[src/rtl/hamming_scrub_ctrl.sv]
// Hamming(7,4) codeword store controller.
// Serialises one host port (read / write / error-inject) with a background
// scrubber that walks every address, repairs single-bit errors and writes the
// corrected codeword back. Codeword vector bit i holds position i+1:
// positions 1..7 = p1, p2, d0, p3, d1, d2, d3.
module hamming_scrub_ctrl #(
    parameter int DEPTH          = 16,
    parameter int AW             = 4,
    parameter int SCRUB_INTERVAL = 64,
    parameter int CNT_W          = 8
) (
    input  logic             clk,
    input  logic             rst_n,
    input  logic             req,
    input  logic [1:0]       cmd,
    input  logic [AW-1:0]    addr,
    input  logic [3:0]       d_in,
    input  logic [6:0]       error_input_pin,
    output logic             ack,
    output logic [3:0]       d_out,
    output logic [2:0]       err_pos,
    input  logic             scrub_en,
    output logic             scrub_busy,
    output logic [CNT_W-1:0] corr_cnt
);

    localparam logic [1:0] CMD_READ   = 2'b00;
    localparam logic [1:0] CMD_WRITE  = 2'b01;
    localparam logic [1:0] CMD_INJECT = 2'b10;

    localparam int IW = (SCRUB_INTERVAL > 2) ? $clog2(SCRUB_INTERVAL) : 1;
    localparam logic [IW-1:0] IVL_LAST = IW'(SCRUB_INTERVAL - 1);

    typedef enum logic [1:0] {
        IDLE     = 2'd0,
        HOST_OP  = 2'd1,
        SCRUB_RD = 2'd2,
        SCRUB_WB = 2'd3
    } state_t;

    // Build a codeword from 4 data bits.
    function automatic logic [6:0] f_encode(input logic [3:0] d);
        logic p1, p2, p3;
        p1 = d[0] ^ d[1] ^ d[3];
        p2 = d[0] ^ d[2] ^ d[3];
        p3 = d[1] ^ d[2] ^ d[3];
        return {d[3], d[2], d[1], p3, d[0], p2, p1};
    endfunction

    // Syndrome {s3,s2,s1}: the position of a single flipped bit, 0 when clean.
    function automatic logic [2:0] f_syndrome(input logic [6:0] cw);
        logic s1, s2, s3;
        s1 = cw[0] ^ cw[2] ^ cw[4] ^ cw[6];
        s2 = cw[1] ^ cw[2] ^ cw[5] ^ cw[6];
        s3 = cw[3] ^ cw[4] ^ cw[5] ^ cw[6];
        return {s3, s2, s1};
    endfunction

    // Extract data and flip the bit the syndrome points at; parity-position
    // syndromes (1, 2, 4) leave the data untouched.
    function automatic logic [3:0] f_correct(input logic [6:0] cw, input logic [2:0] syn);
        logic [3:0] data;
        data = {cw[6], cw[5], cw[4], cw[2]};
        case (syn)
            3'd3:    data[0] = ~data[0];
            3'd5:    data[1] = ~data[1];
            3'd6:    data[2] = ~data[2];
            3'd7:    data[3] = ~data[3];
            default: data = data;
        endcase
        return data;
    endfunction

    state_t            r_state;
    state_t            w_state_nxt;
    logic              r_host_ph;
    logic [6:0]        r_mem [DEPTH];

    logic [1:0]        r_cmd_p0;
    logic [AW-1:0]     r_addr_p0;
    logic [3:0]        r_din_p0;
    logic [6:0]        r_mask_p0;
    logic [6:0]        r_cw_p1;
    logic [3:0]        r_fix_p1;

    logic              r_ack;
    logic [3:0]        r_d_out;
    logic [2:0]        r_err_pos;
    logic [AW-1:0]     r_scrub_addr;
    logic [IW-1:0]     r_ivl_cnt;
    logic              r_scrub_pend;
    logic [CNT_W-1:0]  r_corr_cnt;

    logic              w_take_host;
    logic              w_take_scrub;
    logic              w_host_done;
    logic              w_scrub_adv;
    logic              w_scrub_wr;
    logic              w_host_wr;
    logic [6:0]        w_host_wdata;
    logic              w_scrub_busy;

    logic [6:0]        w_scrub_cw;
    logic [2:0]        w_scrub_syn;
    logic [3:0]        w_scrub_fix;
    logic [2:0]        w_host_syn;
    logic [3:0]        w_host_data;

    assign w_scrub_cw   = r_mem[r_scrub_addr];
    assign w_scrub_syn  = f_syndrome(w_scrub_cw);
    assign w_scrub_fix  = f_correct(w_scrub_cw, w_scrub_syn);
    assign w_host_syn   = f_syndrome(r_cw_p1);
    assign w_host_data  = f_correct(r_cw_p1, w_host_syn);
    assign w_scrub_busy = (r_state == SCRUB_RD) || (r_state == SCRUB_WB);

    // Next-state decode and the per-cycle action strobes.
    always_comb begin
        w_state_nxt  = r_state;
        w_take_host  = 1'b0;
        w_take_scrub = 1'b0;
        w_host_done  = 1'b0;
        w_scrub_adv  = 1'b0;
        w_scrub_wr   = 1'b0;
        case (r_state)
            IDLE: begin
                // The cycle ack is high the host may still hold req; ignore it.
                if (!r_ack && req) begin
                    w_take_host = 1'b1;
                    w_state_nxt = HOST_OP;
                end else if (r_scrub_pend) begin
                    w_take_scrub = 1'b1;
                    w_state_nxt  = SCRUB_RD;
                end
            end
            HOST_OP: begin
                if (r_host_ph) begin
                    w_host_done = 1'b1;
                    w_state_nxt = IDLE;
                end
            end
            SCRUB_RD: begin
                if (w_scrub_syn != 3'd0) begin
                    w_state_nxt = SCRUB_WB;
                end else begin
                    w_scrub_adv = 1'b1;
                    w_state_nxt = IDLE;
                end
            end
            SCRUB_WB: begin
                w_scrub_wr  = 1'b1;
                w_scrub_adv = 1'b1;
                w_state_nxt = IDLE;
            end
            default: w_state_nxt = IDLE;
        endcase
    end

    // Host write-back value for the completing command.
    always_comb begin
        w_host_wr    = 1'b0;
        w_host_wdata = r_cw_p1;
        if (w_host_done) begin
            case (r_cmd_p0)
                CMD_WRITE: begin
                    w_host_wr    = 1'b1;
                    w_host_wdata = f_encode(r_din_p0);
                end
                CMD_INJECT: begin
                    w_host_wr    = 1'b1;
                    w_host_wdata = r_cw_p1 ^ r_mask_p0;
                end
                default: w_host_wr = 1'b0;
            endcase
        end
    end

    // State register; the host op spends a fetch phase then a complete phase.
    always_ff @(posedge clk or negedge rst_n) begin
        if (!rst_n) begin
            r_state   <= IDLE;
            r_host_ph <= 1'b0;
        end else begin
            r_state   <= w_state_nxt;
            r_host_ph <= (r_state == HOST_OP) && !r_host_ph;
        end
    end

    // ---- stage p0: capture host command; stage p1: fetched codeword / scrub fix ----
    always_ff @(posedge clk) begin
        if (w_take_host) begin
            r_cmd_p0  <= cmd;
            r_addr_p0 <= addr;
            r_din_p0  <= d_in;
            r_mask_p0 <= error_input_pin;
        end
        if (r_state == HOST_OP && !r_host_ph) begin
            r_cw_p1 <= r_mem[r_addr_p0];
        end
        if (r_state == SCRUB_RD) begin
            r_fix_p1 <= w_scrub_fix;
        end
    end

    // Codeword array: host writes/injects and scrub write-backs never coincide.
    always_ff @(posedge clk or negedge rst_n) begin
        if (!rst_n) begin
            for (int i = 0; i < DEPTH; i++) begin
                r_mem[i] <= 7'b0;
            end
        end else if (w_host_wr) begin
            r_mem[r_addr_p0] <= w_host_wdata;
        end else if (w_scrub_wr) begin
            r_mem[r_scrub_addr] <= f_encode(r_fix_p1);
        end
    end

    // Host response registers: one-cycle ack with read data and syndrome.
    always_ff @(posedge clk or negedge rst_n) begin
        if (!rst_n) begin
            r_ack     <= 1'b0;
            r_d_out   <= 4'b0;
            r_err_pos <= 3'b0;
        end else begin
            r_ack <= w_host_done;
            if (w_host_done) begin
                if (r_cmd_p0 == CMD_READ) begin
                    r_d_out   <= w_host_data;
                    r_err_pos <= w_host_syn;
                end else begin
                    r_d_out   <= 4'b0;
                    r_err_pos <= 3'b0;
                end
            end
        end
    end

    // Scrub pointer and saturating correction counter.
    always_ff @(posedge clk or negedge rst_n) begin
        if (!rst_n) begin
            r_scrub_addr <= '0;
            r_corr_cnt   <= '0;
        end else begin
            if (w_scrub_adv) begin
                r_scrub_addr <= r_scrub_addr + AW'(1);
            end
            if (w_scrub_wr && (r_corr_cnt != {CNT_W{1'b1}})) begin
                r_corr_cnt <= r_corr_cnt + CNT_W'(1);
            end
        end
    end

    // Interval timer: raises a scrub request every SCRUB_INTERVAL non-scrub cycles.
    always_ff @(posedge clk or negedge rst_n) begin
        if (!rst_n) begin
            r_ivl_cnt    <= '0;
            r_scrub_pend <= 1'b0;
        end else if (!scrub_en) begin
            r_ivl_cnt    <= '0;
            r_scrub_pend <= 1'b0;
        end else begin
            if (w_take_scrub) begin
                r_scrub_pend <= 1'b0;
            end
            if (!w_scrub_busy) begin
                if (r_ivl_cnt == IVL_LAST) begin
                    r_ivl_cnt    <= '0;
                    r_scrub_pend <= 1'b1;
                end else begin
                    r_ivl_cnt <= r_ivl_cnt + IW'(1);
                end
            end
        end
    end

    assign ack        = r_ack;
    assign d_out      = r_d_out;
    assign err_pos    = r_err_pos;
    assign scrub_busy = w_scrub_busy;
    assign corr_cnt   = r_corr_cnt;

endmodule

[config.mk]
export PLATFORM = ihp-sg13g2
export DESIGN_NAME = hamming_scrub_ctrl
export DESIGN_NICKNAME = d
export VERILOG_FILES = /design/src/rtl/hamming_scrub_ctrl.sv
export SDC_FILE = /design/constraint.sdc
export NUM_CORES = 1
export LEC_CHECK = 0
export BUFFER_PORTS_ARGS = -buffer_cell sg13g2_buf_2
export CAP_MARGIN = 15
export CORE_MARGIN = 24
export CORE_UTILIZATION = 35
export DETAILED_ROUTE_END_ITERATION = 10
export GPL_TIMING_DRIVEN = 0
export PLACE_DENSITY = 0.54
export SYNTH_ARGS = -nofsm -noshare
export SYNTH_HDL_FRONTEND = slang
export SYNTH_SLANG_ARGS = --single-unit
[constraint.sdc]
create_clock -name clk -period 2.2 [get_ports clk]
set_input_delay 0.11 -clock clk [delete_from_list [all_inputs] [get_ports clk]]
set_output_delay 0.11 -clock clk [all_outputs]
set_load 0.01 [all_outputs]
# Word level (Yosys, flattened, before mapping)
# Cells that the tools add are included.
[op_classes]
order_cmp = 4
addsub = 3
mux = 50
n_eq_ne = 18
n_bitwise = 41
reduce_logical = 14
[ops]
columns = ["operator", "n"]
rows = [
  ["112-bit bitwise mux", 2],
  ["112-bit 2-to-1 mux", 2],
  ["7-bit binary-select mux with 4-bit select", 2],
  ["7-bit demux with 4-bit select", 2],
  ["7-bit 2-to-1 mux", 7],
  ["1-bit bitwise XOR", 30],
  ["1-bit 2-to-1 mux", 23],
  ["3-bit equality test (second input constant)", 6],
  ["6-bit 2-to-1 mux", 3],
  ["7-bit case mux with 2 select lines", 1],
  ["5-bit greater-or-equal comparator (second input constant)", 2],
  ["5-bit by 1-bit < comparator with 1-bit output (second input constant)", 2],
  ["4-bit NOT with 5-bit output", 2],
  ["8-bit by 1-bit adder with 8-bit output (second input constant)", 1],
  ["2-bit 2-to-1 mux", 4],
  ["8-bit inequality test (second input constant)", 1],
  ["1-bit NOT", 8],
  ["2-bit case mux with 4 select lines", 1],
  ["7-bit bitwise XOR", 1],
  ["6-bit by 1-bit adder with 6-bit output (second input constant)", 1],
  ["2-bit equality test (second input constant)", 3],
  ["3-bit by 2-bit equality test with 1-bit output (second input constant)", 2],
  ["6-bit equality test (second input constant)", 1],
  ["1-bit logical AND", 5],
  ["other kinds (14)", 18],
]
[totals]
reg_bits = 170
inputBits = 21
out_inout_bits = 17
word_cells = 161

# Longest topological paths before layout
# Gate-level depths: netlist of run 1.
[depth]
depth_word = 10
ltp_mapped = 13
ltp_nobuf = 8

# Worst setup path after synthesis of run 1
# Ideal clock, no wire load.
[synth_path]
path_kind = "flip-flop to flip-flop"
from = "register r_scrub_addr[0]"
to = "register r_scrub_addr[1]"
slack_ps = 477
arrival_time_ps = 1599
t_required_ps = 2077
n_path_buf = 3
setup_ps = 123
synth_period_minus_slack_ps = 1723
path_stages_with_launch = 12
cell_sequence = "dfrbpq_1 > buf_16 > mux4_1 > mux4_1 > and3_1 > buf_1 > or4_2 > and2_1 > a22oi_1 > buf_4 > o21ai_1 > xnor2_1"
[synth_between]
elab_chain_len = 10
word_cells_on_any_way = 17
classes_between = "add/sub: 1; mux: 5; bitwise: 10; reduce/logical: 1"
[synth_rtl]
columns = ["item", "line_no", "text"]
rows = [
  ["start, declared", "89", "logic [AW-1:0] r_scrub_addr;"],
  ["start signal, assigned", "244", "r_scrub_addr <= r_scrub_addr + AW'(1);"],
  ["4-bit NOT with 5-bit output (implied by the code)", "109", "assign w_scrub_cw = r_mem[r_scrub_addr];"],
  ["7-bit binary-select mux with 4-bit select", "109", ""],
  ["7-bit 2-to-1 mux (implied by the code) (2 in series)", "109", ""],
  ["1-bit bitwise XOR, on equally long branches (3 in series)", "53, 54, 55", ""],
  ["3-bit nonzero test", "142", "if (w_scrub_syn != 3'd0) begin"],
  ["1-bit 2-to-1 mux", "142", ""],
  ["1-bit case mux with 2 select lines", "124", "case (r_state)"],
]
# Parallel ways exist; a longest one is shown, timed or not. The select of a mux whose other input is x is not followed.
# A chain may end at the register's enable or synchronous reset.

# Worst setup path after layout of run 1
[layout_path]
from = "register r_scrub_addr[0]"
to = "register r_fix_p1[0]"
[layout_between]
elab_chain_len = 9
word_cells_on_any_way = 16
classes_between = "eq/ne: 1; mux: 4; bitwise: 11"
[layout_rtl]
columns = ["item", "line_no", "text"]
rows = [
  ["4-bit NOT with 5-bit output (implied by the code) *", "109", ""],
  ["7-bit binary-select mux with 4-bit select *", "109", ""],
  ["7-bit 2-to-1 mux (implied by the code) * (2 in series)", "109", ""],
  ["1-bit bitwise XOR, on equally long branches (3 in series)", "53, 54, 55", ""],
  ["3-bit by 2-bit equality test with 1-bit output", "64", "case (syn)"],
  ["1-bit 2-to-1 mux *", "64", ""],
  ["end signal, assigned", "200", "r_fix_p1 <= w_scrub_fix;"],
  ["end, declared", "84", "logic [3:0] r_fix_p1;"],
]
# Mark *: on every way between the ends. The rest lies on a longest branch, timed or not. The select of a mux whose other input is x is not followed.

==> flow_metrics.tcl, run 1 <==
set metrics [dict create \
    ant_nets 0 \
    rows 59 \
    route.detailed.drc 0 \
    ys_top_cells_by_area "dfrbpq_1 (45%), mux4_1 (14%), o21ai_1 (8.5%)" \
    fin_nets 1260 \
    start_kind "flop" \
    worstPathRequired_ns 2.45 \
    drtPass1Iterations 5 \
    ys_types 35 \
    via_per_inst 7.38 \
    cts.path.max_buffers 3 \
    slew_viol_final 0 \
    fin_skew_ns 0.0122 \
    finalHoldViolations 0 \
    cts_sinks 170 \
    antenna_found_initial 0 \
    p_leak_nw 1960 \
    clk_pin_slew_ns 0.03 \
    place_ws_ns -1.30 \
    yosys_warnings 1 \
    critPathLaunch "r_scrub_addr[0]$_DFFE_PN0P_" \
    tightest_slew_ns 0.505 \
    core_um2 51100 \
    fin_ws_ns 0.0145 \
    synth_compound_area_share_pct 17.0 \
    area_growth_pct 18.4 \
    hpwl_um 38400 \
    synth_comb_area_leader "compound AO/OA/AOI/OAI gates" \
    clk_latency_ns 0.38 \
    crit_slowest_cell "mux4_1" \
    dp_cells 1151 \
    cp_cell_sequence "buf_16 -> buf_8 -> buf_16 -> buf_16 -> buf_16 -> buf_16 -> mux4_1 -> a22oi_1 -> nand2_2 -> xnor2_1 -> buf_2 -> nor3_2 -> o21ai_1 -> xor2_1 -> o21ai_1" \
    drv_fanout 1 \
    dominantRegCellSynth "dfrbpq_1" \
    finalWeightedCongestion 0.526 \
    syn_area_per_cell_um2 18.3 \
    violations "max-fanout violations" \
    dr_total_vias 9204 \
    drtIter0Drc 786 \
    die_h_um 277 \
    antenna_cells 0 \
    worstPathMaxFanout 8 \
    r2r-start "r_scrub_addr[0]$_DFFE_PN0P_" \
    clockRootBuffer "buf_8" \
    die_w_um 277 \
    powerDensity_nw_per_um2 479 \
    rsz0062_at_grt "true" \
    final_cells 1247 \
    synthMuxAreaShare_pct 15.5 \
    finalWirelength_um 50300 \
    grt_pass1_vias 9047 \
    num_io_pins 38 \
    numPortBuffers 37 \
    grt_usage_pct 8.57 \
    syn_area_um2 18400 \
    layout_min_cycle_time_ns 2.19 \
    crit_top_cell "buf_16" \
    min_period_over_period_pct 99.3 \
    yosysTopAreaCellShare_pct 45.3 \
    grt_max_degree 17 \
    end_kind "flop" \
    synth.largest_area_cell "dfrbpq_1" \
    critPathKind "reg2reg" \
    die_area_um2 76800 \
    hp-class "in2reg" \
    start_util_pct 36.0 \
    cpPeakStageDelay_ns 0.25 \
    taps 0 \
    vdd_drop_max_mv 23.3 \
    ys_seq_area_share_pct 45.3 \
    seq_area_um2 8330 \
    setup_viol 0 \
    synth_cells 1003 \
    gr-total-overflow 0 \
    cts_buffers 49 \
    maxCapViolations 0 \
    fill_cells 3072 \
    multi_input_comb_area_um2 8990 \
    cts_tree "done" \
    synthSimpleGateAreaFrac_pct 12.5 \
    wl_per_cell_um 40.3 \
    grt_pass1_wl_um 73000 \
    layout-drive-gt1-share_pct 13.6 \
    arrival_ns 2.43 \
    synth_xor_area_share_pct 3.63 \
    post-route-util_pct 42.6 \
    power.total_mw 10.4 \
    min_from "req" \
    max_freq_ghz 0.458 \
    htreeDepth 5 \
    status "complete, but fails checks" \
    relSlewSlack_pct 79.9 \
    ys_ff_latch 170 \
]
## registers in the layout (all words and copies together), names as in the netlist, 6 cells and up
signal,cells
r_cw_p1,7
r_ivl_cnt,6
corr_cnt,8
r_mem,112
r_mask_p0,7
## critical path, delay by kind of cell (launching register included)
family / cells / cell delay (ns)
buffers and inverters: 7 / 0.66
AO/OA/AOI/OAI: 3 / 0.43
XOR/XNOR: 2 / 0.29
multiplexers: 1 / 0.25
AND/OR/NAND/NOR: 2 / 0.22
flip-flops: 1 / 0.20
## power breakdown
part	internal (mW)	switching, mW	total, mW
sequential	4.49	0.117	4.61
combinational	1.23	1.32	2.55
clock	2.17	1.08	3.26
total	7.89	2.52	10.4
## area by class of cell
type,count,area share [%]
Multi-Input combinational cell,717,41.3
Sequential cell,170,38.3
Timing Repair Buffer,158,7.09
Clock buffer,49,6.92
Buffer,102,4.82
Tie cell,28,0.934
Inverter,13,0.350
Clock inverter,10,0.250
## cell families (layout without fill, tap and decap cells)
logic type | count (synthesis) | in the layout
AO/OA/AOI/OAI | 314 | 314
AND/OR/NAND/NOR | 273 | 273
flip-flops | 170 | 170
buffers and inverters | 115 | 332
multiplexers | 84 | 84
XOR/XNOR | 46 | 46
other | 1 | 28
## stage by stage
step           setup TNS (ns)  instance area (um2)  hold WS [ns]
2_1_floorplan               0                18600         0.207
3_3_place_gp            -2.96                18900         0.278
3_5_place_dp           -86.85                19500         0.277
4_1_cts                     0                21600        0.0909
5_1_grt               -0.0414                21800         0.128
6_report                    0                21800         0.125
## synth_stat cells (all sizes together), types with 4 or more instances
cell and count:
o21ai 173, mux4 66, inv 13, and3 4, nor2 43, buf 102, nand2b 6, a21oi 8
mux2 18, a221oi 7, nand3 22, nor2b 16, dfrbpq 170, nand3b 8, xnor2 38, a22oi 124
nor3 15, xor2 8, and2 8, nand2 145
## metal layers
layer | wire length (um) | global-route usage [%] | vias to the layer above
Metal3 | 23500 | 14.4 | 422
Metal5 | 105 | 0 | -
Metal4 | 3460 | 0.346 | 12
Metal1 | - | - | 4340
Metal2 | 23200 | 20.1 | 4430
## cells in the final DEF (no fill, tap or decap), drive strengths merged, types with 15 or more instances in the layout
master         n
nand2        145
nor2          43
nor3          15
nand3         22
mux2          18
nor2b         16
buf          291
o21ai        173
tiehi         28
xnor2         38
dfrbpq       170
inv           23
mux4          66
a22oi        124
dlygate4sd3   18
## what timing repair did
action | in CTS | in global routing
pin swaps | 7 | 8
setup endpoints to repair | 122 | 88
endpoints found under the hold margin | 24 | 0
gates resized for setup | 28 | 16
hold buffers | 18 | 0
setup buffers | 15 | 4
## worst paths after layout
kind,slack (ns),to,cells after the start
hold reg to reg,0.29,d_out[1]$_DFFE_PN0P_,2
hold / removal,0.13,r_state[1]$_DFFE_PN0P_,4
setup reg to reg,0.01,r_fix_p1[0]$_DFFE_PP_,15
max in group asynchronous,1.33,r_mem[43]$_DFFE_PN0P_,5
setup / recovery,0.01,r_fix_p1[0]$_DFFE_PP_,15
min in group asynchronous,0.30,r_mem[55]$_DFFE_PN0P_,3
Power figures use the tool's default switching activity.
==> run 2, diff against run 1 <==
Settings changed: ABC_AREA from default to 1.
==> run 2 against run 1 <==
The flow still finishes with violations (max-fanout violations). Fmax increased by 4.0%. Sequential cell count unchanged. Final area up 4.5%. Synthesized area is 3.4% higher. Critical path type unchanged. Largest cell class unchanged. Highest routed layer unchanged.
==> flow_metrics.tcl, run 2 <==
set metrics [dict create \
    status "complete, but fails checks" \
    violations "max-fanout violations" \
    tightest_slew_ns 0.576 \
    numPortBuffers 37 \
    cp_num_buf_inv 6 \
    synth.largest_area_cell "dfrbpq_1" \
    min_period_over_period_pct 95.5 \
    crit_slowest_cell "dfrbpq_2" \
    cp_cell_sequence "buf_16 -> nand2_2 -> inv_4 -> buf_4 -> buf_8 -> nand2_1 -> nand2_1 -> nor2_1 -> nor2_1 -> nor2_2 -> nand2_2 -> inv_2 -> nand2_1 -> nand2_1 -> nand2_1 -> nand2_1 -> nor2_1 -> nand2_2 -> nand2_2 -> buf_8 -> nand3_1 -> nand2_2" \
    finalWeightedCongestion 0.490 \
    via_per_inst 6.80 \
    crit_top_cell "nand2_1" \
    cts.path.max_buffers 3 \
    taps 0 \
    setup_viol 0 \
    ys_ff_latch 170 \
    ant_nets 0 \
    route.detailed.drc 0 \
    clockRootBuffer "buf_8" \
    wl_per_cell_um 36.1 \
    clk_latency_ns 0.38 \
    cts_buffers 49 \
    slew_viol_final 0 \
    max_freq_ghz 0.476 \
    multi_input_comb_area_um2 9160 \
    cts_tree "done" \
    finalWirelength_um 58600 \
    end_kind "flop" \
    grt_pass1_wl_um 82900 \
    syn_area_per_cell_um2 14.1 \
    fin_nets 1636 \
    die_w_um 281 \
    antenna_cells 0 \
    hpwl_um 44300 \
    yosys-top-cells-count "nand2_1 (227), a22oi_1 (180), nor2_1 (176), dfrbpq_1 (170), a21oi_1 (119)" \
    hold_slack_ns 0.0512 \
    synth_cells 1349 \
    core_um2 52800 \
    finalHoldViolations 0 \
    die_area_um2 78900 \
    seqPwrFrac_pct 37.6 \
    htreeDepth 5 \
    setup_tns_ns 0 \
    grt_pass1_vias 10454 \
    critical_path.top_delay_family "simple AND/OR/NAND/NOR gates" \
    power.total_mw 15.5 \
    layout_min_cycle_time_ns 2.10 \
    grt_max_degree 17 \
    critPathKind "reg2reg" \
    num_io_pins 38 \
    maxCapViolations 0 \
    ys_seq_area_share_pct 43.9 \
    powerDensity_nw_per_um2 683 \
    rsz0062_at_grt "true" \
    dp_cells 1500 \
    arrival_ns 2.36 \
    die_h_um 281 \
    cpPeakStageDelay_ns 0.20 \
    ys_top_cells_by_area "dfrbpq_1 (44%), a22oi_1 (10%), nand2_1 (8.7%)" \
    internal_power_mw 9.67 \
    worstPathMaxFanout 8 \
    fill_cells 3299 \
    cts_sinks 170 \
    p_leak_nw 2000 \
    rows 60 \
    final_cells 1623 \
    layout-drive-gt1-share_pct 17.8 \
    ys_types 33 \
    final_common_cell "nand2_1" \
    antenna_found_initial 0 \
    yosysTopAreaCellShare_pct 43.9 \
    fin_skew_ns 0.0126 \
    clk_pin_slew_ns 0.04 \
    start_util_pct 36.0 \
    gr-total-overflow 0 \
    yosys_warnings 1 \
    hp-class "in2reg" \
    relSlewSlack_pct 77.0 \
    p_sw_share_pct 37.7 \
    yosysMostFrequentCell "nand2_1" \
    mostFrequentLayoutCells "nand2_1 (222), a22oi_1 (180), dfrbpq_1 (168), nor2_1 (152), buf_1 (137)" \
    start_kind "flop" \
    dr_total_vias 11043 \
    p_sw_mw 5.85 \
    syn_area_um2 19000 \
    vdd_drop_max_mv 24.3 \
    worstPathRequired_ns 2.46 \
    area_growth_pct 19.6 \
    regMostFlops "r_mem" \
    drv_fanout 1 \
    drtIter0Drc 981 \
    drtPass1Iterations 4 \
    dominantRegCellSynth "dfrbpq_1" \
    grt_usage_pct 9.45 \
    combinationalPowerShare_pct 41.1 \
    largest_reg_flops 112 \
    seq_area_um2 8330 \
    clkPwrFrac_pct 21.3 \
]
==> run 2: final timing paths <==
| check | start | to | slack (ns) | depth (start not counted) |
|---|---|---|---|---|
| worst max register to register | r_scrub_addr[1]$_DFFE_PN0P_ | r_scrub_addr[0]$_DFFE_PN0P_ | 0.1 | 22 |
| min in group asynchronous | rst_n | r_mem[43]$_DFFE_PN0P_ | 0.30 | 3 |
| max in group asynchronous | rst_n | r_mem[102]$_DFFE_PN0P_ | 1.00 | 6 |
| worst min register to register | r_host_ph$_DFF_PN0_ | r_host_ph$_DFF_PN0_ | 0.27 | 1 |
| worst max-delay path | r_scrub_addr[1]$_DFFE_PN0P_ | r_scrub_addr[0]$_DFFE_PN0P_ | 0.1 | 22 |
| worst min-delay path | req | r_scrub_pend$_DFF_PN0_ | 0.05 | 5 |
==> run 2: power groups by stage <==
stage	Clock, mW	Sequential, mW	Combinational (mW)
final	3.31	5.83	6.38
after floorplan	0	5.71	3.40
after detailed placement	0	5.87	5.64
after CTS	3.32	5.83	5.95
after global placement	0	5.87	5.25
after global routing	3.45	5.90	6.81
==> run 2: cell type report <==
| cell class | instances | area share (%) |
|---|---|---|
| multi-input cells | 997 | 40.3 |
| tie cells | 28 | 0.894 |
| plain buffers | 81 | 4.51 |
| repair buffers | 188 | 8.04 |
| inverters | 100 | 2.75 |
| clock inverters | 10 | 0.240 |
| clock buffers | 49 | 6.62 |
| flip-flops and latches | 170 | 36.7 |
==> run 2: cell families after synthesis <==
logic type                synth area share (%)
other                                   0.0382
xor gates and xnor gates                  2.52
DFF                                       43.9
buffers and inverters                     8.57
muxes                                    0.573
and+or+nand+nor                           22.8
AOI/OAI and AO/OA                         21.7
==> run 2: through the flow <==
step | instance area [um2] | util, % | setup WS [ns]
2_1_floorplan | 19200 | - | 0.650
3_3_place_gp | 19500 | 37.0 | -0.0809
3_5_place_dp | 20200 | 38.2 | -0.623
4_1_cts | 22400 | 42.4 | 0.00550
5_1_grt | 22700 | 43.0 | -0.0227
6_report | 22700 | 43.0 | 0.0987
==> run 2: worst reg2reg max path, stage delays in order (launching register included) <==
cell and delay, ns:
dfrbpq_2 0.20, buf_16 0.09, nand2_2 0.14, inv_4 0.10, buf_4 0.14, buf_8 0.10
nand2_1 0.06, nand2_1 0.04, nor2_1 0.04, nor2_1 0.08, nor2_2 0.07, nand2_2 0.09
inv_2 0.05, nand2_1 0.03, nand2_1 0.08, nand2_1 0.05, nand2_1 0.07, nor2_1 0.09
nand2_2 0.15, nand2_2 0.07, buf_8 0.09, nand3_1 0.10, nand2_2 0.05
==> run 2: what timing repair did <==
item / 4_1_cts / 5_1_grt
setup buffers: 20 / 26
gates resized for setup: 75 / 23
hold buffers: 18 / 0
setup endpoints to repair: 122 / 107
pin swaps: 13 / 17
endpoints found under the hold margin: 24 / 0
==> run 2: routing by layer <==
layer   vias up  wire (um)  GRT usage (%)
Metal2     5187      25900           21.5
Metal1     5250          -              -
Metal3      575      27100           15.9
Metal5        -        406          0.228
Metal4       31       5160          0.687
==> run 3, diff against run 2 <==
Settings changed: CELL_PAD_IN_SITES_DETAIL_PLACEMENT from default to 1, CELL_PAD_IN_SITES_GLOBAL_PLACEMENT from default to 1, CORE_ASPECT_RATIO from default to 0.8, PLACE_DENSITY 0.54 to 0.64.
==> run 3 against run 2 <==
The run still ends with max-fanout violations unresolved. Die area up 0.17%. Final area up 1.9%. Critical endpoint is now r_scrub_addr[3]$_DFFE_PN0P_. Routed wire length up 9.4%. Fmax down 2.2%. Critical path depth unchanged. Largest power group unchanged.
==> flow_metrics.tcl, run 3 (synthesis gave the netlist of run 2 again) <==
set metrics [dict create \
    dpl_cell_area_um2 20200 \
    drtPass1Iterations 4 \
    fin_ws_ns 0.0507 \
    cp_num_buf_inv 6 \
    crit_slowest_cell "dfrbpq_2" \
    final_cells 1648 \
    antenna_cells 0 \
    powerDensity_nw_per_um2 694 \
    htreeDepth 5 \
    cts_tree "done" \
    finalHoldViolations 0 \
    setup_tns_ns 0 \
    grt_usage_pct 10.6 \
    grt_pass1_wl_um 91800 \
    largest_reg_flops 112 \
    die_w_um 308 \
    num_io_pins 38 \
    hp-class "in2reg" \
    cp.depth 22 \
    fin_skew_ns 0.0187 \
    cp_cell_sequence "buf_16 -> inv_4 -> nand2_1 -> buf_4 -> buf_4 -> nor2b_1 -> nor2_1 -> nand2_1 -> nand2_1 -> inv_1 -> nor2_1 -> nand2_1 -> xnor2_1 -> nand2_1 -> nand2_1 -> nor2_2 -> nand2_2 -> nand2_2 -> buf_1 -> nand2_2 -> nand2_2 -> nand2_2" \
    rsz0062_at_grt "true" \
    critPathKind "reg2reg" \
    rows 54 \
    layout_min_cycle_time_ns 2.15 \
    drtIter0Drc 862 \
    fin_nets 1661 \
    worstPathMaxFanout 8 \
    clk_pin_slew_ns 0.03 \
    hold_depth 5 \
    post-route-util_pct 43.6 \
    tightest_slew_ns 0.570 \
    route.detailed.drc 0 \
    ff2ff_path_depth 22 \
    grt_max_degree 17 \
    critical_path.top_delay_family "simple AND/OR/NAND/NOR gates" \
    die_h_um 256 \
    relSlewSlack_pct 77.3 \
    die_area_um2 79100 \
    finalWirelength_um 64100 \
    end_kind "flop" \
    ant_nets 0 \
    start_kind "flop" \
    setup_viol 0 \
    power.total_mw 16.1 \
    place_ws_ns -0.775 \
    vdd_drop_max_mv 8.42 \
    cts_sinks 170 \
    clk_latency_ns 0.39 \
    status "complete, but fails checks" \
    worstPathRequired_ns 2.47 \
    gr-total-overflow 0 \
    dr_total_vias 11178 \
    final_cell_area_um2 23200 \
    p_leak_nw 1850 \
    cpPeakStageDelay_ns 0.20 \
    hpwl_um 48800 \
    taps 0 \
    cts_buffers 49 \
    numPortBuffers 37 \
    wl_per_cell_um 38.9 \
    drv_fanout 1 \
    antenna_found_initial 0 \
    regMostFlops "r_mem" \
    area_growth_pct 21.9 \
    arrival_ns 2.42 \
    cts.path.max_buffers 3 \
    slew_viol_final 0 \
    layout-drive-gt1-share_pct 18.6 \
    finalWeightedCongestion 0.505 \
    clockRootBuffer "buf_8" \
    crit_top_cell "nand2_1" \
    start_util_pct 35.8 \
    dp_cells 1500 \
    grt_pass1_vias 11338 \
    mostFrequentLayoutCells "nand2_1 (217), a22oi_1 (180), dfrbpq_1 (168), buf_1 (154), nor2_1 (148)" \
    min_period_over_period_pct 97.7 \
    max_freq_ghz 0.465 \
    core_um2 53100 \
    hold_slack_ns 0.0608 \
    violations "max-fanout violations" \
    via_per_inst 6.78 \
    final_common_cell "nand2_1" \
    fill_cells 3778 \
    maxCapViolations 0 \
]
[run 3: changes by cell type in the layout (fill, tap and decap cells not counted), moves of 2 or more]
cell     previous run  this run
nand2_1           222       217
nand2_2            32        37
buf_16             20        26
buf_1             137       154
buf_2              66        69
buf_8              49        47
nor2_1            152       148
nor2_2             58        62
[run 3: final timing paths]
kind	start	to	slack (ns)
hold reg to reg	r_host_ph$_DFF_PN0_	r_host_ph$_DFF_PN0_	0.27
max in group asynchronous	rst_n	r_ivl_cnt[1]$_DFFE_PN0P_	0.89
hold / removal	req	r_scrub_pend$_DFF_PN0_	0.06
setup reg to reg	r_scrub_addr[1]$_DFFE_PN0P_	r_scrub_addr[3]$_DFFE_PN0P_	0.05
min in group asynchronous	rst_n	r_mem[85]$_DFFE_PN0P_	0.24
setup / recovery	r_scrub_addr[1]$_DFFE_PN0P_	r_scrub_addr[3]$_DFFE_PN0P_	0.05
[run 3: power breakdown]
| part | switching [mW] | internal [mW] | total, mW |
|---|---|---|---|
| logic | 4.58 | 2.34 | 6.92 |
| registers | 0.482 | 5.38 | 5.87 |
| clock network | 1.11 | 2.17 | 3.28 |
| total | 6.17 | 9.90 | 16.1 |
[run 3: repair_timing]
item / 4_1_cts / 5_1_grt
endpoints found under the hold margin: 24 / 0
setup buffers: 26 / 47
resized for setup: 87 / 43
hold buffers: 18 / 0
endpoints found under the setup margin: 122 / 95
pin swaps: 26 / 32
[run 3: metal layers]
metal / global-route usage (%) / vias up / part of all wire, % / wire length, um
Metal5: 0 / - / 0.25 / 158
Metal4: 0.379 / 14 / 5.3 / 3410
Metal3: 19.1 / 425 / 49 / 31500
Metal2: 23.4 / 5438 / 45 / 29000
Metal1: - / 5301 / - / -
[run 3: worst reg2reg max path, stage by stage (launching register included)]
cell and delay (ns):
dfrbpq_2 0.20, buf_16 0.08, inv_4 0.03, nand2_1 0.04, buf_4 0.10, buf_4 0.14
nor2b_1 0.06, nor2_1 0.07, nand2_1 0.06, nand2_1 0.09, inv_1 0.05, nor2_1 0.12
nand2_1 0.12, xnor2_1 0.13, nand2_1 0.06, nand2_1 0.09, nor2_2 0.07, nand2_2 0.15
nand2_2 0.17, buf_1 0.11, nand2_2 0.05, nand2_2 0.04, nand2_2 0.04
[run 3: area by class of cell]
class | instances | area [um2] | share of cell area [%]
Multi-Input combinational cell | 997 | 9190 | 39.7
Sequential cell | 170 | 8330 | 36.0
Timing Repair Buffer | 215 | 2230 | 9.62
Clock buffer | 49 | 1500 | 6.50
Buffer | 79 | 1020 | 4.39
Inverter | 100 | 630 | 2.72
Tie cell | 28 | 203 | 0.878
Clock inverter | 10 | 54.4 | 0.235
